The PDK used here is ASAP7 with modified .lib files: the timing, capacitance and power values were changed, while the .lef, .gds and wire RC files are unchanged. All results below are for the modified .lib, and differ from what the original PDK gives.

==> src/rtl/notch_seq_pkg.sv <==
// Shared state encoding and sizing helpers for the notch filter sample-rate controller.
package notch_seq_pkg;

    typedef enum logic [1:0] {
        IDLE = 2'd0,
        TRIG = 2'd1,
        WAIT = 2'd2
    } state_t;

    // WAIT timer must be able to count up to TIMEOUT inclusive.
    function automatic int timer_width(input int timeout);
        return $clog2(timeout + 1);
    endfunction

endpackage

==> src/rtl/notch_rate_div.sv <==
// Programmable sample-rate divider: one tick every div_val+1 cycles while enabled.
module notch_rate_div
    import notch_seq_pkg::*;
#(
    parameter int DIV_WIDTH = 16
) (
    input  logic                 clk,
    input  logic                 reset,
    input  logic                 enable,
    input  logic [DIV_WIDTH-1:0] div_val,
    output logic                 tick
);

    logic [DIV_WIDTH-1:0] cnt;

    // >= lets a live decrease of div_val fire at once instead of wrapping the counter.
    assign tick = enable && (cnt >= div_val);

    always_ff @(posedge clk or negedge reset) begin
        if (!reset) begin
            cnt <= '0;
        end else if (!enable || tick) begin
            cnt <= '0;
        end else begin
            cnt <= cnt + 1'b1;
        end
    end

endmodule

==> src/rtl/notch_sequencer.sv <==
// Sample-rate controller for one notch filter: triggers the filter, collects its
// result, and supervises timing with a sticky timeout flag and an overrun counter.
module notch_sequencer
    import notch_seq_pkg::*;
#(
    parameter int DATA_SIZE = 24,
    parameter int DIV_WIDTH = 16,
    parameter int TIMEOUT   = 64,
    parameter int CNT_WIDTH = 8
) (
    input  logic                 clk,
    input  logic                 reset,
    input  logic                 enable,
    input  logic [DIV_WIDTH-1:0] div_val,
    input  logic                 clr_status,
    input  logic [DATA_SIZE-1:0] adc_data,
    input  logic                 adc_valid,
    output logic [DATA_SIZE-1:0] filt_data_in,
    output logic                 filt_sample_trig,
    input  logic [DATA_SIZE-1:0] filt_data_out,
    input  logic                 filt_done,
    output logic [DATA_SIZE-1:0] out_data,
    output logic                 out_valid,
    output logic                 busy,
    output logic                 timeout_flag,
    output logic [CNT_WIDTH-1:0] overrun_cnt
);

    localparam int TMR_W = timer_width(TIMEOUT);
    localparam logic [TMR_W-1:0] TMO_LAST = TMR_W'(TIMEOUT - 1);

    function automatic logic [CNT_WIDTH-1:0] sat_inc(input logic [CNT_WIDTH-1:0] v);
        return (&v) ? v : v + 1'b1;
    endfunction

    state_t               state;
    state_t               state_nxt;
    logic                 tick;
    logic [DATA_SIZE-1:0] adc_hold;
    logic [DATA_SIZE-1:0] sample;
    logic [TMR_W-1:0]     timer;
    logic                 done_hit;
    logic                 time_out;
    logic                 drop;
    logic [CNT_WIDTH-1:0] ovr_base;
    logic [CNT_WIDTH-1:0] ovr_nxt;

    notch_rate_div #(
        .DIV_WIDTH (DIV_WIDTH)
    ) u_rate_div (
        .clk     (clk),
        .reset   (reset),
        .enable  (enable),
        .div_val (div_val),
        .tick    (tick)
    );

    // A sample arriving in the tick cycle bypasses the hold register.
    assign sample           = adc_valid ? adc_data : adc_hold;
    assign filt_sample_trig = (state == TRIG);
    assign busy             = (state != IDLE);
    assign drop             = tick && (state != IDLE);

    always_comb begin
        state_nxt = state;
        done_hit  = 1'b0;
        time_out  = 1'b0;
        case (state)
            IDLE: if (tick) state_nxt = TRIG;
            TRIG: state_nxt = WAIT;
            WAIT: begin
                if (filt_done) begin
                    done_hit  = 1'b1;
                    state_nxt = IDLE;
                end else if (timer == TMO_LAST) begin
                    time_out  = 1'b1;
                    state_nxt = IDLE;
                end
            end
            default: state_nxt = IDLE;
        endcase
    end

    // Clear is applied before a same-cycle overrun increment.
    always_comb begin
        ovr_base = clr_status ? '0 : overrun_cnt;
        ovr_nxt  = drop ? sat_inc(ovr_base) : ovr_base;
    end

    always_ff @(posedge clk or negedge reset) begin
        if (!reset) begin
            state        <= IDLE;
            timer        <= '0;
            adc_hold     <= '0;
            filt_data_in <= '0;
            out_data     <= '0;
            out_valid    <= 1'b0;
            timeout_flag <= 1'b0;
            overrun_cnt  <= '0;
        end else begin
            state        <= state_nxt;
            timer        <= (state == WAIT) ? timer + 1'b1 : '0;
            out_valid    <= done_hit;
            timeout_flag <= time_out | (timeout_flag & ~clr_status);
            overrun_cnt  <= ovr_nxt;
            if (adc_valid) adc_hold <= adc_data;
            if (state == IDLE && tick) filt_data_in <= sample;
            if (done_hit) out_data <= filt_data_out;
        end
    end

endmodule

==> config.mk <==
export PLATFORM = asap7
export DESIGN_NAME = notch_sequencer
export DESIGN_NICKNAME = d
export VERILOG_FILES = /design/src/rtl/notch_seq_pkg.sv /design/src/rtl/notch_rate_div.sv /design/src/rtl/notch_sequencer.sv
export SDC_FILE = /design/constraint.sdc
export NUM_CORES = 1
export LEC_CHECK = 0
export ABC_AREA = 1
export BC_NLDM_LIB_FILES = /design/modified/asap7sc7p5t_AO_RVT_FF_nldm_211120.lib /design/modified/asap7sc7p5t_INVBUF_RVT_FF_nldm_220122.lib /design/modified/asap7sc7p5t_OA_RVT_FF_nldm_211120.lib /design/modified/asap7sc7p5t_SIMPLE_RVT_FF_nldm_211120.lib /design/modified/asap7sc7p5t_SEQ_RVT_FF_nldm_220123.lib
export BUFFER_PORTS_ARGS = -buffer_cell BUFx3_ASAP7_75t_R
export CAP_MARGIN = 20
export CORE_UTILIZATION = 55
export CORNER = BC
export DETAILED_ROUTE_END_ITERATION = 12
export HOLD_SLACK_MARGIN = 12.0
export PLACE_DENSITY_LB_ADDON = 0.15
export SLEW_MARGIN = 20
export SYNTH_ARGS = -nofsm -noshare
export SYNTH_HDL_FRONTEND = slang
export SYNTH_SLANG_ARGS = --single-unit
export TNS_END_PERCENT = 10
==> constraint.sdc <==
# times in ps, capacitances in fF
create_clock -name clk -period 260 [get_ports clk]
set_input_delay 39 -clock clk [delete_from_list [all_inputs] [get_ports clk]]
set_output_delay 39 -clock clk [all_outputs]
set_load 0.5 [all_outputs]
==> asap7_excerpts/config.mk <==
# Some lines of asap7/config.mk
# A value set with ?= is a default, which the design's own settings replace.
export DONT_USE_CELLS          = *x1p*_ASAP7* *xp*_ASAP7*
export DONT_USE_CELLS          += SDF* ICG*
export MIN_ROUTING_LAYER       ?= M2
export MIN_CLK_ROUTING_LAYER   ?= M4
export MAX_ROUTING_LAYER       ?= M7
==> asap7_excerpts/tech.lef <==
# Some lines of asap7/lef/asap7_tech_1x_201209.lef
LAYER M1
  TYPE ROUTING ;
  DIRECTION VERTICAL ;
  PITCH 0.036 ;
  WIDTH 0.018 ;
END M1
LAYER M2
  TYPE ROUTING ;
  DIRECTION HORIZONTAL ;
  WIDTH 0.018 ;
  PITCH 0.045 0.036 ;
END M2
LAYER M3
  TYPE ROUTING ;
  DIRECTION VERTICAL ;
  PITCH 0.036 ;
  WIDTH 0.018 ;
END M3
LAYER M4
  TYPE ROUTING ;
  DIRECTION HORIZONTAL ;
  PITCH 0.048 ;
  WIDTH 0.024 ;
END M4
LAYER M5
  TYPE ROUTING ;
  DIRECTION VERTICAL ;
  PITCH 0.048 ;
  WIDTH 0.024 ;
END M5
LAYER M6
  TYPE ROUTING ;
  DIRECTION HORIZONTAL ;
  PITCH 0.064 ;
  WIDTH 0.032 ;
END M6
LAYER M7
  TYPE ROUTING ;
  DIRECTION VERTICAL ;
  PITCH 0.064 ;
  WIDTH 0.032 ;
  TYPE ROUTING ;
  DIRECTION VERTICAL ;
END M7
# Some lines of asap7/lef/asap7sc7p5t_28_R_1x_220121a.lef
SITE asap7sc7p5t
  CLASS CORE ;
  SIZE 0.054 BY 0.270 ;
END asap7sc7p5t
==> asap7_excerpts/setRC.tcl <==
# Some lines of asap7/setRC.tcl
# kohm/um and fF/um, for estimates until the routed wires are extracted.
set_layer_rc -layer M2 -resistance 4.62311E-02 -capacitance 1.84542E-01
set_layer_rc -layer M3 -resistance 3.63251E-02 -capacitance 1.53955E-01
set_layer_rc -layer M4 -resistance 2.03083E-02 -capacitance 1.89434E-01
set_layer_rc -layer M5 -resistance 1.93005E-02 -capacitance 1.71593E-01
set_layer_rc -layer M6 -resistance 1.18619E-02 -capacitance 1.76146E-01
set_layer_rc -layer M7 -resistance 1.25311E-02 -capacitance 1.47030E-01
set_wire_rc -signal -resistance 3.23151E-02 -capacitance 1.73323E-01
set_wire_rc -clock -resistance 5.13971E-02 -capacitance 1.44549E-01
==> asap7_excerpts/modified/cells.lib <==
/* modified .lib (not the original values) */
/* Excerpt of the modified library that the flow read. Cells: for some kinds of gate, the type with
   the most instances after synthesis (run 1). It also covers part of the worst setup path after
   synthesis (run 1). Delay tables are given for some arcs of that path, cut to the rows and columns
   near its slews and loads. Further tables are examples, with their first few index points only.
   Units and nominal conditions, the same in each file, are given once. Everything else is left out.
   */
/* /design/modified/asap7sc7p5t_AO_RVT_FF_nldm_211120.lib (modified) */
library (asap7sc7p5t_AO_RVT_FF_nldm_211120) {
  delay_model : table_lookup;
  capacitive_load_unit (1,ff);
  leakage_power_unit : "1pW";
  time_unit : "1ps";
  voltage_unit : "1V";
  nom_voltage : 0.77;
  lu_table_template (delay_template_7x7_x1) {
    variable_1 : input_net_transition;
    variable_2 : total_output_net_capacitance;
  }
  cell (AO21x1_ASAP7_75t_R) {
    area : 0.08748;
    leakage_power () {
      value : 131.224;
    }
    pin (Y) {
      direction : output;
      function : "(A1 * A2) + (B)";
      max_capacitance : 46.08;
    }
    pin (A1) {
      direction : input;
      capacitance : 0.539407;
    }
    pin (A2) {
      direction : input;
      capacitance : 0.551731;
    }
    pin (B) {
      direction : input;
      capacitance : 0.551983;
    }
  }
  cell (AOI21x1_ASAP7_75t_R) {
    area : 0.11664;
    pin (Y) {
      direction : output;
      function : "(!A1 * !B) + (!A2 * !B)";
      max_capacitance : 23.04;
      timing () {
        related_pin : "A2";
        timing_sense : negative_unate;
        timing_type : combinational;
        cell_rise (delay_template_7x7_x1) {
          index_1 ("5, 10, 20");
          index_2 ("0.72, 1.44, 2.88");
          values ( \
            "7.72747, 9.6267, 13.4019", \
            "8.95097, 10.8761, 14.648", \
            "10.7962, 13.0204, 17.0982" \
          );
        }
      }
    }
    pin (A1) {
      direction : input;
      capacitance : 1.07862;
    }
    pin (A2) {
      direction : input;
      capacitance : 0.9481;
    }
    pin (B) {
      direction : input;
      capacitance : 1.08021;
    }
  }
}
/* /design/modified/asap7sc7p5t_INVBUF_RVT_FF_nldm_220122.lib (modified) */
library (asap7sc7p5t_INVBUF_RVT_FF_nldm_211120) {
  lu_table_template (delay_template_7x7_x1) {
    variable_1 : input_net_transition;
    variable_2 : total_output_net_capacitance;
  }
  cell (BUFx12f_ASAP7_75t_R) {
    area : 0.26244;
    pin (Y) {
      direction : output;
      function : "A";
      max_capacitance : 368.64;
      timing () {
        related_pin : "A";
        timing_sense : positive_unate;
        timing_type : combinational;
        cell_rise (delay_template_7x7_x1) {
          index_1 ("10, 20, 40, 80");
          index_2 ("5.76, 11.52");
          values ( \
            "12.8914, 14.691", \
            "15.305, 17.1254", \
            "18.6127, 20.4633", \
            "22.8757, 24.8249" \
          );
        }
      }
    }
    pin (A) {
      direction : input;
      capacitance : 2.86193;
    }
  }
  cell (BUFx2_ASAP7_75t_R) {
    area : 0.0729;
    leakage_power () {
      value : 106.984;
    }
    pin (Y) {
      direction : output;
      function : "A";
      max_capacitance : 92.16;
    }
    pin (A) {
      direction : input;
      capacitance : 0.634746;
    }
  }
  cell (INVx1_ASAP7_75t_R) {
    area : 0.04374;
    leakage_power () {
      value : 61.6446;
    }
    pin (Y) {
      direction : output;
      function : "!A";
      max_capacitance : 46.08;
      timing () {
        related_pin : "A";
        timing_sense : negative_unate;
        timing_type : combinational;
        cell_fall (delay_template_7x7_x1) {
          index_1 ("5, 10, 20");
          index_2 ("0.72, 1.44, 2.88");
          values ( \
            "3.09775, 4.21, 6.42137", \
            "3.90088, 5.23823, 7.504", \
            "4.91132, 6.70573, 9.47687" \
          );
        }
      }
    }
    pin (A) {
      direction : input;
      capacitance : 0.765762;
    }
  }
}
/* /design/modified/asap7sc7p5t_OA_RVT_FF_nldm_211120.lib (modified) */
library (asap7sc7p5t_OA_RVT_FF_nldm_211120) {
  lu_table_template (delay_template_7x7_x1) {
    variable_1 : input_net_transition;
    variable_2 : total_output_net_capacitance;
  }
  power_lut_template (power_template_7x7_x1) {
    variable_1 : input_transition_time;
    variable_2 : total_output_net_capacitance;
  }
  cell (OAI21x1_ASAP7_75t_R) {
    area : 0.11664;
    leakage_power () {
      value : 164.834;
    }
    pin (Y) {
      direction : output;
      function : "(!A1 * !A2) + (!B)";
      max_capacitance : 46.08;
      timing () {
        related_pin : "A2";
        timing_sense : negative_unate;
        timing_type : combinational;
        cell_fall (delay_template_7x7_x1) {
          index_1 ("10, 20");
          index_2 ("0.72, 1.44, 2.88");
          values ( \
            "5.56151, 6.81208, 9.12347", \
            "6.60879, 8.02182, 10.5592" \
          );
        }
      }
      internal_power () {
        related_pin : "B";
        when : "(!A1 * A2)";
        rise_power (power_template_7x7_x1) {
          index_1 ("5, 10, 20");
          index_2 ("0.72, 1.44, 2.88");
          values ( \
            "0.358665, 0.3656, 0.375246", \
            "0.350356, 0.354541, 0.363383", \
            "0.350455, 0.353631, 0.35694" \
          );
        }
      }
    }
    pin (A1) {
      direction : input;
      capacitance : 1.28878;
    }
    pin (A2) {
      direction : input;
      capacitance : 1.12208;
    }
    pin (B) {
      direction : input;
      capacitance : 1.43405;
    }
  }
}
/* /design/modified/asap7sc7p5t_SIMPLE_RVT_FF_nldm_211120.lib (modified) */
library (asap7sc7p5t_SIMPLE_RVT_FF_nldm_250407) {
  lu_table_template (delay_template_7x7) {
    variable_1 : input_net_transition;
    variable_2 : total_output_net_capacitance;
  }
  power_lut_template (power_template_7x7) {
    variable_1 : input_transition_time;
    variable_2 : total_output_net_capacitance;
  }
  cell (AND3x1_ASAP7_75t_R) {
    area : 0.08748;
    cell_leakage_power : 141.861;
    leakage_power () {
      value : 141.861;
    }
    pin (Y) {
      direction : output;
      function : "(A * B * C)";
      max_capacitance : 46.08;
      timing () {
        related_pin : "A";
        timing_sense : positive_unate;
        timing_type : combinational;
        cell_rise (delay_template_7x7) {
          index_1 ("5, 10");
          index_2 ("0.72, 1.44, 2.88");
          values ( \
            "14.431, 16.7764, 20.7813", \
            "15.5814, 17.9138, 21.9125" \
          );
        }
      }
    }
    pin (A) {
      direction : input;
      capacitance : 0.574923;
    }
    pin (B) {
      direction : input;
      capacitance : 0.538953;
    }
    pin (C) {
      direction : input;
      capacitance : 0.567967;
    }
  }
  cell (NAND2x1_ASAP7_75t_R) {
    area : 0.08748;
    cell_leakage_power : 118.297;
    leakage_power () {
      value : 118.297;
    }
    pin (Y) {
      direction : output;
      function : "(!A) + (!B)";
      max_capacitance : 46.08;
      internal_power () {
        related_pin : "B";
        rise_power (power_template_7x7) {
          index_1 ("5, 10");
          index_2 ("0.72, 1.44, 2.88");
          values ( \
            "0.225323, 0.246351, 0.265591", \
            "0.205508, 0.223752, 0.244972" \
          );
        }
      }
    }
    pin (A) {
      direction : input;
      capacitance : 1.10056;
    }
    pin (B) {
      direction : input;
      capacitance : 1.10216;
    }
  }
  cell (NAND2x2_ASAP7_75t_R) {
    area : 0.1458;
    pin (Y) {
      direction : output;
      function : "(!A) + (!B)";
      max_capacitance : 92.16;
      timing () {
        related_pin : "B";
        timing_sense : negative_unate;
        timing_type : combinational;
        cell_rise (delay_template_7x7) {
          index_1 ("10, 20, 40");
          index_2 ("2.88, 5.76, 11.52, 23.04");
          values ( \
            "8.03352, 11.2412, 17.4702, 29.7456", \
            "10.3718, 13.9344, 20.184, 32.4918", \
            "13.6824, 18.3586, 25.6836, 38.051" \
          );
        }
      }
    }
    pin (A) {
      direction : input;
      capacitance : 2.14107;
    }
    pin (B) {
      direction : input;
      capacitance : 2.2662;
    }
  }
  cell (NOR2x1_ASAP7_75t_R) {
    area : 0.08748;
    cell_leakage_power : 70.1855;
    leakage_power () {
      value : 70.1855;
    }
    pin (Y) {
      direction : output;
      function : "(!A * !B)";
      max_capacitance : 46.08;
      timing () {
        related_pin : "A";
        timing_sense : negative_unate;
        timing_type : combinational;
        cell_rise (delay_template_7x7) {
          index_1 ("5, 10");
          index_2 ("0.72, 1.44, 2.88");
          values ( \
            "8.23732, 10.5307, 15.0163", \
            "9.71692, 12.0835, 16.5916" \
          );
        }
      }
    }
    pin (A) {
      direction : input;
      capacitance : 1.29643;
    }
    pin (B) {
      direction : input;
      capacitance : 1.31399;
    }
  }
  cell (OR2x2_ASAP7_75t_R) {
    area : 0.08748;
    pin (Y) {
      direction : output;
      function : "(A) + (B)";
      max_capacitance : 92.16;
      timing () {
        related_pin : "B";
        timing_sense : positive_unate;
        timing_type : combinational;
        cell_rise (delay_template_7x7) {
          index_1 ("5, 10");
          index_2 ("1.44, 2.88");
          values ( \
            "10.0072, 11.7462", \
            "11.1318, 12.8676" \
          );
        }
      }
    }
    pin (A) {
      direction : input;
      capacitance : 0.568378;
    }
    pin (B) {
      direction : input;
      capacitance : 0.566322;
    }
  }
  cell (OR3x1_ASAP7_75t_R) {
    area : 0.08748;
    cell_leakage_power : 152.166;
    leakage_power () {
      value : 152.166;
    }
    pin (Y) {
      direction : output;
      function : "(A) + (B) + (C)";
      max_capacitance : 46.08;
    }
    pin (A) {
      direction : input;
      capacitance : 0.647158;
    }
    pin (B) {
      direction : input;
      capacitance : 0.607055;
    }
    pin (C) {
      direction : input;
      capacitance : 0.639805;
    }
  }
  cell (TIEHIx1_ASAP7_75t_R) {
    area : 0.04374;
    cell_leakage_power : 1.32321;
    leakage_power () {
      value : 1.32321;
    }
    pin (H) {
      direction : output;
      function : "1";
    }
  }
  cell (XOR2x2_ASAP7_75t_R) {
    area : 0.16038;
    cell_leakage_power : 235.003;
    leakage_power () {
      value : 235.003;
    }
    pin (Y) {
      direction : output;
      function : "(A * !B) + (!A * B)";
      max_capacitance : 92.16;
      timing () {
        related_pin : "B";
        timing_sense : non_unate;
        timing_type : combinational;
        cell_fall (delay_template_7x7) {
          index_1 ("40, 80");
          index_2 ("1.44, 2.88, 5.76");
          values ( \
            "24.38, 26.8274, 30.8326", \
            "29.8364, 32.4081, 36.5339" \
          );
        }
      }
    }
    pin (A) {
      direction : input;
      capacitance : 1.00578;
    }
    pin (B) {
      direction : input;
      capacitance : 1.09256;
    }
  }
}
/* /design/modified/asap7sc7p5t_SEQ_RVT_FF_nldm_220123.lib (modified) */
library (asap7sc7p5t_SEQ_RVT_FF_nldm_220123) {
  lu_table_template (delay_template_7x7) {
    variable_1 : input_net_transition;
    variable_2 : total_output_net_capacitance;
  }
  power_lut_template (passive_power_template_7x1) {
    variable_1 : input_transition_time;
  }
  cell (DFFASRHQNx1_ASAP7_75t_R) {
    area : 0.37908;
    leakage_power () {
      value : 213.552;
    }
    pin (QN) {
      direction : output;
      function : "IQN";
      max_capacitance : 46.08;
      timing () {
        related_pin : "CLK";
        timing_sense : non_unate;
        timing_type : rising_edge;
        cell_rise (delay_template_7x7) {
          index_1 ("5, 10");
          index_2 ("2.88, 5.76, 11.52");
          values ( \
            "57.4187, 69.4194, 89.8335", \
            "59.3134, 71.3117, 91.7717" \
          );
        }
      }
    }
    pin (CLK) {
      direction : input;
      capacitance : 0.477994;
      internal_power () {
        when : "(!D * !RESETN * !SETN * !QN)";
        rise_power (passive_power_template_7x1) {
          index_1 ("5, 10, 20");
          values ( \
            "0.42147, 0.415372, 0.409465" \
          );
        }
      }
    }
    pin (D) {
      direction : input;
      capacitance : 0.592258;
    }
    pin (RESETN) {
      direction : input;
      capacitance : 0.762764;
    }
    pin (SETN) {
      direction : input;
      capacitance : 1.10624;
    }
    ff (IQN,IQNN) {
      clear : "!SETN";
      clocked_on : "CLK";
      next_state : "!D";
      preset : "!RESETN";
    }
  }
}
# results with the modified .lib
# The excerpt's cells in the synthesized netlist (run 1)

Instances and area:

| cell type                     | number | area of all instances (µm²) |
|---|---|---|
| INVx1                         | 144    | 6.299 |
| DFFASRHQNx1                   | 107    | 40.562 |
| NAND2x1                       | 80     | 6.998 |
| OAI21x1                       | 77     | 8.981 |
| AO21x1                        | 35     | 3.062 |
| AND3x1                        | 29     | 2.537 |
| XOR2x2                        | 14     | 2.245 |
| BUFx2                         | 14     | 1.021 |
| NOR2x1                        | 12     | 1.050 |
| OR3x1                         | 7      | 0.612 |
| AOI21x1                       | 6      | 0.700 |
| OR2x2                         | 6      | 0.525 |
| BUFx12f                       | 3      | 0.787 |
| NAND2x2                       | 2      | 0.292 |
| TIEHIx1                       | 1      | 0.044 |
| types not in the excerpt (14) | 68     | 8.296 |
| total                         | 605    | 84.010 |

# Slew, load and delay along the worst setup path after synthesis (run 1)

No wires, ideal clock.

Kind: register to register
Clock arrival at the launching flip-flop: 0.0 ps

Arcs:

| cell type   | arc       | edges        | input slew (ps) | load (fF) | cell delay (ps) |
|---|---|---|---|---|---|
| DFFASRHQNx1 | CLK to QN | rise to rise | 0.0             | 5.58      | 66.8 |
| XOR2x2      | B to Y    | rise to fall | 53.1            | 1.07      | 25.5 |
| NAND2x1     | A to Y    | fall to rise | 8.0             | 0.57      | 6.6 |
| OR2x2       | B to Y    | rise to rise | 7.2             | 1.32      | 10.4 |
| INVx1       | A to Y    | rise to fall | 5.7             | 0.95      | 3.6 |
| AOI21x1     | A2 to Y   | fall to rise | 4.3             | 2.79      | 13.0 |
| OAI21x1     | B to Y    | rise to fall | 22.0            | 6.66      | 18.6 |
| NAND2x2     | B to Y    | fall to rise | 28.1            | 9.71      | 20.3 |
| BUFx12f     | A to Y    | rise to rise | 28.0            | 11.21     | 18.4 |
| OAI21x1     | A2 to Y   | rise to fall | 10.4            | 1.43      | 6.9 |
| OAI21x1     | B to Y    | fall to rise | 14.2            | 0.59      | 4.9 |

Data arrival time: 194.9 ps
Required time: 241.1 ps
Slack: 46.2 ps

# results with the modified .lib
==> key figures, run 1 <==
Outcome
  – Status: finished, final reports clean

Layout
  – Synthesis-to-finish area growth: 28.8%
  – Design area: 108 µm²
  – Non-Filler Instances: 1011
  – FF/Latch Area: 40.6 µm²
  – Share of post-route cells with drive strength above 1: 31.5%
  – Area of the multi-input gates: 33.8 µm²
  – Fin util: 72.3%
  – # fillers: 771
  – Antenna cells: 0
  – # nets final: 986

CTS
  – Post-cts resize count: 0
  – CTS Buffer Depth: 2
  – Clock slew at reported path FFs: 21 ps
  – CTS tree: built
  – Clock sink total: 107
  – Post-CTS setup buffers: 0
  – Root Buffer: BUFx4
  – H-tree depth: 3
  – CTS Buf Count: 9
  – Clock Latency Late Sink: 48 ps

Global routing
  – All-layer global routing usage: 9.91%
  – GR Util M4: 2.57%
  – M2 Usage GRT: 21.9%
  – Grt peak-use layer: M2
  – M3 global-route usage: 20.1%
  – First-pass GRT wire length: 2710 µm
  – Largest net degree at the start of global routing: 49
  – Gr ovfl total: 0
  – Vias in the first global route: 5939

Route
  – 1st-pass router iterations: 4
  – M3 wire length: 830 µm
  – DRC: 0
  – WL per Instance: 1.61 µm
  – WL M4: 135 µm
  – Via count: 6145
  – ANT nets after route: 0
  – M2 Wirelength: 581 µm
  – Iteration-0 DRC count of the detailed router: 163
  – Routed wire length: 1620 µm
  – Via/cell ratio: 6.08

Critical path
  – R2R depth: 10
  – WP data arrival: 267 ps
  – Worst setup SP type: flop
  – Reg2reg setup slack: 25 ps
  – Critical Path RT: 291 ps
  – CP endpoint kind: flop
  – Reg-to-reg critical path startpoint: u_rate_div.cnt[14]$_DFF_PN0_
  – R2r endpoint: overrun_cnt[2]$_DFF_PN0_
  – Class of the most critical setup path: reg -> reg
  – Crit-path max FO: 9

STA
  – Setup violators final: 0
  – Worst Clk Skew: 3.67 ps
  – Worst Hold Margin: 15.6 ps
  – Setup TNS: 0 ps
  – Final worst slack: 24.5 ps
  – Fmax: 4250 MHz
  – Final Cycle Share: 90.6%
  – Final Hold Viols: 0
  – RSZ-0062 raised after global routing: no
  – Worst-Margin Slew: 114 ps
  – Crit path time final: 235 ps
  – Fin. max-slew vios: 0
  – Max_slew headroom: 64.3%

Floorplan
  – Die Height: 14.4 µm
  – Number of I/O pins: 130
  – Core Box Area: 150 µm²
  – Initial Util: 56.2%
  – Site Rows: 45
  – Die Area: 206 µm²
  – Die width: 14.4 µm

Place
  – Place WS: 30.0 ps
  – HPWL after DPL: 1190 µm
  – Placed cells: 917
  – Placed Area: 101 µm²
  – I/O Buffers: 129
  – Final GP Congestion: 0.553

Synth
  – Synth unique cells: 29
  – Synth Register Bits: 107
  – Synth top area cells: DFFASRHQNx1 48%, OAI21x1 11%, NAND2x1 8.3%, INVx1 7.5%, AO21x1 3.6%
  – Mapped Area: 84.0 µm²
  – Compound-cell area share of the yosys netlist: 19.4%
  – Synth top area share: 48.3%
  – Number of synthesis warnings: 1
  – Biggest area consumer among synthesized cells: DFFASRHQNx1
  – Main combinational cell family by area after synthesis: compound AO/OA/AOI/OAI gates
  – Primary FF master, synth: DFFASRHQNx1
  – Synth top cells by count: 144 x INVx1, 107 x DFFASRHQNx1, 80 x NAND2x1
  – Post-synthesis sequential area ratio: 48.3%
  – Count leader, synth: INVx1
  – Syn avg cell area: 0.139 µm²
  – Simple-gate share of the synthesized area: 17.7%
  – Ys async rst share: 100%
  – Post-synthesis xor/xnor area fraction: 3.09%
  – Adder-cell area share of the yosys netlist: 0%
  – Syn Inst Count: 605

Power
  – Lkg Pwr: 84.1 nW
  – PwrDens: 8860 nW/µm²
  – Power, Total: 959 µW
  – Max IR drop VDD: 3.05 mV

Hold path
  – Hold Startpoint: filt_data_out[18]
  – Worst Hold Path Cells: 4
  – Hold Crit Class: in -> reg
  – Hold endpoint: out_data[18]$_DFFE_PN0P_

Run
  – Maxcap violations: 0
==> critical path, stage by stage (launching register included) <==
cell and delay (ps):
DFFASRHQNx1 70, XOR2x2 25, NAND2x1 9, OR2x2 13, INVx1 4, AOI21x1 13
OAI21x1 19, NAND2x2 21, BUFx3 26, OAI21x1 9, OAI21x1 5
==> power by group <==
part           internal [mW]  total, mW  switching, mW
clock                  0.104      0.302          0.198
combinational         0.0623      0.150         0.0878
sequential             0.498      0.507        0.00844
==> flip-flops by register name (all words and copies together) (netlist names) <==
name	flops
timer	7
filt_data_in	24
timeout_flag	1
out_data	24
out_valid	1
state	2
overrun_cnt	8
adc_hold	24
u_rate_div.cnt	16
==> per-layer routing <==
layer,vias up,part of all wire [%]
M7,-,0
M6,0,0
M5,0,4.7
M4,77,8.3
M3,336,51
M2,3354,36
M1,2378,-
==> final cells by class <==
class                      instances  share of cell area (%)
sequential                       107                    37.5
tap                               90                    2.43
inverter                         146                    5.93
multi-input combinational        323                    31.2
clock buffer                      14                    1.42
clock inverter                     2                   0.162
timing repair buffer             222                    17.0
tie                              107                    4.33
==> cell usage in the layout, fill, tap and decap left out, types with 3 or more instances in the layout <==
master and n:
OR3x1 7, NAND2x1 80, OAI21x1 77, AND2x2 3, BUFx6f 4, NAND3x1 9
OAI22x1 7, AOI21x1 6, INVx1 144, AND3x1 29, BUFx4 9, XOR2x2 14
OA21x2 24, BUFx2 80, BUFx3 142, OR2x2 6, AO21x1 35, OR4x1 6
TIEHIx1 107, DFFASRHQNx1 107, NOR2x1 12
==> logic make-up after synthesis <==
kind of cell,count (synthesis)
buffers and inverters,174
XOR/XNOR,16
AO/OA/AOI/OAI,150
AND/OR/NAND/NOR,157
flip-flops,107
other,1
==> worst max-delay path by stage <==
stage                            startpoint                        to  slack [ps]  cells after the start
2_1_floorplan  u_rate_div.cnt[13]$_DFF_PN0_  overrun_cnt[0]$_DFF_PN0_          46                     10
6_report       u_rate_div.cnt[14]$_DFF_PN0_  overrun_cnt[2]$_DFF_PN0_          25                     10
4_1_cts        u_rate_div.cnt[14]$_DFF_PN0_  overrun_cnt[5]$_DFF_PN0_          26                     10
3_5_place_dp   u_rate_div.cnt[14]$_DFF_PN0_  overrun_cnt[5]$_DFF_PN0_          30                     10
5_1_grt        u_rate_div.cnt[14]$_DFF_PN0_  overrun_cnt[5]$_DFF_PN0_          16                     10
3_3_place_gp   u_rate_div.cnt[14]$_DFF_PN0_  overrun_cnt[0]$_DFF_PN0_          35                     10
==> repair_timing <==
action | 4_1_cts | 5_1_grt
endpoints found under the hold margin | 117 | 0
hold buffers | 78 | 0
endpoints found under the setup margin | 0 | 0
Power figures use the tool's default switching activity.
==> run 2: changes to the inputs <==
==> constraint.sdc (replaced) <==
# times in ps, capacitances in fF
create_clock -name clk -period 260 [get_ports clk]
set_input_delay 0 -clock clk [delete_from_list [all_inputs] [get_ports clk]]
set_output_delay 0 -clock clk [all_outputs]
set_load 0.5 [all_outputs]
# results with the modified .lib
==> run 2 against run 1 <==
- clock power increased by 4%
- power up 6.6%
- sequential share of layout area down 4.6 points
- combinational power up 33%
- largest power group unchanged
- global-route usage grew 1.1 points
- via count is 19% higher
- sequential power about the same
- first-iteration DRC count grew 14%
- flip-flop and latch count unchanged
- cell area rose by 14%
- register-to-register slack got worse by 17 ps
==> key figures, run 2 (synthesis results as in run 1) <==
STA
  – Worst-Margin Slew: 167 ps (+52.8 ps)
  – Max_slew headroom: 47.8% (-16 points)
  – Worst Hold Margin: 12.9 ps (-2.72 ps)
  – Worst Clk Skew: 4.11 ps (+0.435 ps)
  – Final Cycle Share: 96.9% (+6.4 points)
  – Setup TNS: 0 ps (unchanged)
  – Final worst slack: 8.02 ps (-16.5 ps)
  – Setup violators final: 0 (unchanged)
  – Fmax: 3970 MHz (-6.6%)
  – Fin. max-slew vios: 0 (unchanged)
  – Final Hold Viols: 0 (unchanged)
  – RSZ-0062 raised after global routing: no
  – Crit path time final: 252 ps (+16.5 ps)

Global routing
  – Vias in the first global route: 6524 (+9.9%)
  – All-layer global routing usage: 11.0% (+1.1 points)
  – First-pass GRT wire length: 3010 µm (+11%)
  – Largest net degree at the start of global routing: 59 (+20%)
  – Gr ovfl total: 0 (unchanged)
  – M3 global-route usage: 22.9% (+2.8 points)
  – M2 Usage GRT: 24.1% (+2.2 points)
  – Grt peak-use layer: M2
  – GR Util M4: 2.97% (+0.40 points)

Place
  – HPWL after DPL: 1190 µm (-0.29%)
  – Placed Area: 101 µm² (-0.12%)
  – Placed cells: 915 (-0.22%)
  – Final GP Congestion: 0.559 (+0.96%)
  – I/O Buffers: 129 (unchanged)
  – Place WS: 30.3 ps (+0.303 ps)

CTS
  – CTS Buffer Depth: 2 (unchanged)
  – Clock Latency Late Sink: 49 ps (about the same)
  – Clock slew at reported path FFs: 20 ps (about the same)
  – H-tree depth: 3 (unchanged)
  – Post-cts resize count: 0 (unchanged)
  – Clock sink total: 107 (unchanged)
  – CTS Buf Count: 9 (unchanged)
  – CTS tree: built
  – Root Buffer: BUFx4

Hold path
  – Worst Hold Path Cells: 11 (+7)
  – Hold Crit Class: in -> reg

Layout
  – Synthesis-to-finish area growth: 46.6%
  – Area of the multi-input gates: 33.8 µm² (unchanged)
  – FF/Latch Area: 40.6 µm² (unchanged)
  – Top flop regs: adc_hold (24), filt_data_in (24), out_data (24)
  – Fin util: 82.3% (+10 points)
  – Most frequent cells in the layout: 284 x BUFx2, 144 x INVx1, 139 x BUFx3, 107 x DFFASRHQNx1, 107 x TIEHIx1
  – Design area: 123 µm² (+14%)
  – Commonest non-fill, non-tap cell in the layout: BUFx2
  – Non-Filler Instances: 1214 (+20%)
  – # fillers: 601 (-22%)
  – Share of post-route cells with drive strength above 1: 43.9% (+12 points)
  – Antenna cells: 0 (unchanged)
  – # nets final: 1189 (+21%)

Floorplan
  – Core Box Area: 150 µm² (unchanged)
  – Number of I/O pins: 130 (unchanged)
  – Initial Util: 56.2% (unchanged)
  – Site Rows: 45 (unchanged)
  – Die width: 14.4 µm (unchanged)
  – Die Height: 14.4 µm (unchanged)
  – Die Area: 206 µm² (unchanged)

Power
  – Power, Total: 1.02 mW (+6.6%)
  – Lkg Pwr: 97.7 nW (+16%)
  – PwrDens: 8300 nW/µm² (-6.3%)
  – Max IR drop VDD: 3.43 mV (+12%)

Route
  – 1st-pass router iterations: 4 (unchanged)
  – Routed wire length: 2060 µm (+27%)
  – DRC: 0 (unchanged)
  – ANT nets after route: 0 (unchanged)
  – Via count: 7290 (+19%)
  – Iteration-0 DRC count of the detailed router: 186 (+14%)
  – M2 Wirelength: 683 µm (+18%)
  – WL per Instance: 1.70 µm (+5.7%)
  – M3 wire length: 1100 µm (+33%)
  – Via/cell ratio: 6.00 (-1.2%)
  – WL M4: 192 µm (+42%)

Critical path
  – Critical Path RT: 293 ps (about the same)
  – R2R depth: 13 (+3)
  – Class of the most critical setup path: reg -> reg
  – WP data arrival: 285 ps (+18 ps)
  – Crit-path max FO: 16 (+7)
  – Worst setup SP type: flop
  – CP endpoint kind: flop

Run
  – Maxcap violations: 0 (unchanged)

Outcome
  – Status: finished, final reports clean
## run 2: critical path, cell delays in order (launching register included)
cell	delay, ps
DFFASRHQNx1	73
OAI22x1	11
BUFx2	16
OAI21x1	4
BUFx2	14
OAI21x1	6
BUFx2	13
AOI21x1	11
OAI21x1	18
NAND2x2	13
BUFx6f	20
OAI21x1	9
OAI21x1	5
BUFx2	15
## run 2: final cells by class
class                           instances  area share [%]
Clock inverter                          2           0.142
Tap cell                               90            2.13
Timing Repair Buffer                  425            27.0
Tie cell                              107            3.80
Multi-Input combinational cell        323            27.4
Inverter                              146            5.21
Sequential cell                       107            32.9
Clock buffer                           14            1.35
## run 2: path summary, 6_finish.rpt
path | from | endpoint | slack, ps
worst max-delay path | u_rate_div.cnt[11]$_DFF_PN0_ | filt_data_in[9]$_DFFE_PN0P_ | 8
worst min-delay path | div_val[7] | u_rate_div.cnt[10]$_DFF_PN0_ | 13
worst max register to register | u_rate_div.cnt[11]$_DFF_PN0_ | filt_data_in[9]$_DFFE_PN0P_ | 8
worst min register to register | filt_data_in[21]$_DFFE_PN0P_ | filt_data_in[21]$_DFFE_PN0P_ | 47
max in group asynchronous | reset | u_rate_div.cnt[8]$_DFF_PN0_ | 146
min in group asynchronous | reset | overrun_cnt[2]$_DFF_PN0_ | 21
## run 2: power breakdown
part           total [mW]  switching (mW)  internal, mW  leakage (nW)
sequential          0.508         0.00965         0.499          12.5
combinational       0.199           0.106        0.0931          83.3
clock               0.315           0.199         0.116          1.86
total                1.02           0.315         0.708          97.7
## run 2: per-layer routing
metal  vias up  part of all wire, %
M7           -                    0
M2        3922                   33
M3         487                   53
M6           0                    0
M4          99                  9.3
M1        2782                    -
M5           0                  4.2
## run 2: timing repair
item	in CTS	in global routing
setup buffers	0	0
hold endpoints to repair	207	60
hold buffers	187	96
==> run 3: changes to the inputs <==
Settings changed: CTS_BUF_LIST set to BUFx2_ASAP7_75t_R BUFx4_ASAP7_75t_R BUFx8_ASAP7_75t_R, SETUP_SLACK_MARGIN set to 15.0.
# results with the modified .lib
==> run 3 against run 2 <==
- first-iteration DRC count shrank 3.2%
- combinational power hardly changed
- power is 0.79% lower
- register-to-register slack improved by 12 ps
- critical path type unchanged
- sequential power is essentially flat
- wire length up 0.97%
- critical endpoint unchanged
- clock power is 2% lower
- via count grew 0.27%
- largest cell class unchanged
==> key figures, run 3 (synthesis results as in run 1) <==
Critical path
  – Critical Path RT: 293 ps (about the same)
  – Class of the most critical setup path: reg -> reg
  – WP data arrival: 273 ps (-12 ps)
  – CP endpoint kind: flop
  – Worst setup SP type: flop
  – Crit-path max FO: 25 (+9)
  – Reg2reg setup slack: 20 ps (+12 ps)

Route
  – Via/cell ratio: 6.07 (+1.0%)
  – Routed wire length: 2080 µm (+0.97%)
  – 1st-pass router iterations: 4 (unchanged)
  – DRC: 0 (unchanged)
  – Via count: 7310 (+0.27%)
  – WL per Instance: 1.73 µm (+1.7%)
  – Iteration-0 DRC count of the detailed router: 180 (-3.2%)
  – ANT nets after route: 0 (unchanged)

STA
  – RSZ-0062 raised after global routing: no
  – Setup violators final: 0 (unchanged)
  – Fin. max-slew vios: 0 (unchanged)
  – Crit path time final: 240 ps (-12.0 ps)
  – Final Hold Viols: 0 (unchanged)
  – Setup TNS: 0 ps (unchanged)
  – Worst Clk Skew: 3.79 ps (-0.321 ps)
  – Worst-Margin Slew: 165 ps (-1.83 ps)
  – Final Cycle Share: 92.3% (-4.6 points)
  – Final worst slack: 20.0 ps (+12.0 ps)
  – Max_slew headroom: 48.4% (+0.57 points)
  – Worst Hold Margin: 10.2 ps (-2.62 ps)
  – Fmax: 4170 MHz (+5.0%)

Power
  – Power, Total: 1.01 mW (-0.79%)
  – PwrDens: 8290 nW/µm² (-0.21%)
  – Max IR drop VDD: 3.32 mV (-3.1%)
  – Lkg Pwr: 97.1 nW (-0.67%)

Place
  – Place WS: 30.3 ps (unchanged)
  – HPWL after DPL: 1190 µm (unchanged)
  – Placed cells: 915 (unchanged)
  – I/O Buffers: 129 (unchanged)
  – Final GP Congestion: 0.559 (unchanged)
  – Placed Area: 101 µm² (unchanged)

Run
  – Maxcap violations: 0 (unchanged)

Global routing
  – Largest net degree at the start of global routing: 59 (unchanged)
  – Gr ovfl total: 0 (unchanged)
  – First-pass GRT wire length: 3010 µm (unchanged)
  – Vias in the first global route: 6524 (unchanged)
  – All-layer global routing usage: 11.0% (-0.014 points)

Floorplan
  – Die width: 14.4 µm (unchanged)
  – Site Rows: 45 (unchanged)
  – Die Area: 206 µm² (unchanged)
  – Die Height: 14.4 µm (unchanged)
  – Initial Util: 56.2% (unchanged)
  – Number of I/O pins: 130 (unchanged)
  – Core Box Area: 150 µm² (unchanged)

Hold path
  – Hold Crit Class: in -> reg

CTS
  – Root Buffer: BUFx4
  – CTS Buf Count: 9 (unchanged)
  – CTS tree: built
  – CTS Buffer Depth: 2 (unchanged)
  – Post-cts resize count: 0 (unchanged)
  – H-tree depth: 3 (unchanged)
  – Clock Latency Late Sink: 49 ps (about the same)
  – Clock sink total: 107 (unchanged)
  – Clock slew at reported path FFs: 22 ps (+2 ps)

Layout
  – Antenna cells: 0 (unchanged)
  – # fillers: 592 (-1.5%)
  – Non-Filler Instances: 1205 (-0.74%)
  – Fin util: 81.8% (-0.48 points)
  – Most frequent cells in the layout: 273 x BUFx2, 144 x INVx1, 141 x BUFx3, 107 x DFFASRHQNx1, 107 x TIEHIx1
  – Area of the multi-input gates: 33.8 µm² (unchanged)
  – Commonest non-fill, non-tap cell in the layout: BUFx2
  – Synthesis-to-finish area growth: 45.7%
  – Share of post-route cells with drive strength above 1: 43.4% (-0.45 points)
  – Design area: 122 µm² (-0.58%)
  – FF/Latch Area: 40.6 µm² (unchanged)
  – # nets final: 1180 (-0.76%)
  – Top flop regs: adc_hold (24), filt_data_in (24), out_data (24)

Outcome
  – Status: finished, final reports clean
[run 3: cell types whose count changed in the layout (fill, tap and decap cells not counted), sizes merged]
cell	delta
BUF	-10
INV	+1
[run 3: worst max-delay path, cell delays in order, from the launching register on]
cell and delay (ps):
DFFASRHQNx1 71, XOR2x2 31, NAND2x1 7, OR2x2 13, OR2x2 13, OAI21x1 19
NAND3x2 36, OAI21x1 13, BUFx2 15
[run 3: layout make-up]
class | count | area share, %
sequential | 107 | 33.1
multi-input combinational | 323 | 27.6
timing repair buffer | 416 | 26.6
inverter | 146 | 5.24
tie | 107 | 3.82
tap | 90 | 2.14
clock buffer | 13 | 1.24
clock inverter | 3 | 0.191
[run 3: worst paths after layout]
kind | startpoint | to | cells past startpoint
worst min register to register | filt_data_in[21]$_DFFE_PN0P_ | filt_data_in[21]$_DFFE_PN0P_ | 3
max in group asynchronous | reset | u_rate_div.cnt[10]$_DFF_PN0_ | 6
min in group asynchronous | reset | adc_hold[22]$_DFF_PN0_ | 5
worst max-delay path | u_rate_div.cnt[14]$_DFF_PN0_ | filt_data_in[9]$_DFFE_PN0P_ | 8
worst min-delay path | div_val[2] | u_rate_div.cnt[15]$_DFF_PN0_ | 11
worst max register to register | u_rate_div.cnt[14]$_DFF_PN0_ | filt_data_in[9]$_DFFE_PN0P_ | 8
[run 3: layer usage]
layer / vias to the layer above / wire [µm] / track usage (%) / share of wire, %
M3: 529 / 1110 / 22.9 / 53
M4: 102 / 210 / 2.97 / 10
M7: - / 0 / 0 / 0
M2: 3913 / 666 / 24.1 / 32
M1: 2766 / - / - / -
M5: 0 / 96 / 3.61 / 4.6
M6: 0 / 0 / 0 / 0
[run 3: what timing repair did]
action                                 CTS  global route
setup buffers                            0             2
setup endpoints to repair                0             1
endpoints found under the hold margin  207            58
hold buffers                           187            85
[run 3: power breakdown]
part           switching [mW]  leakage [nW]  internal [mW]
registers             0.00964          12.5          0.499
logic                   0.106          82.7         0.0921
clock network           0.201          1.77          0.108
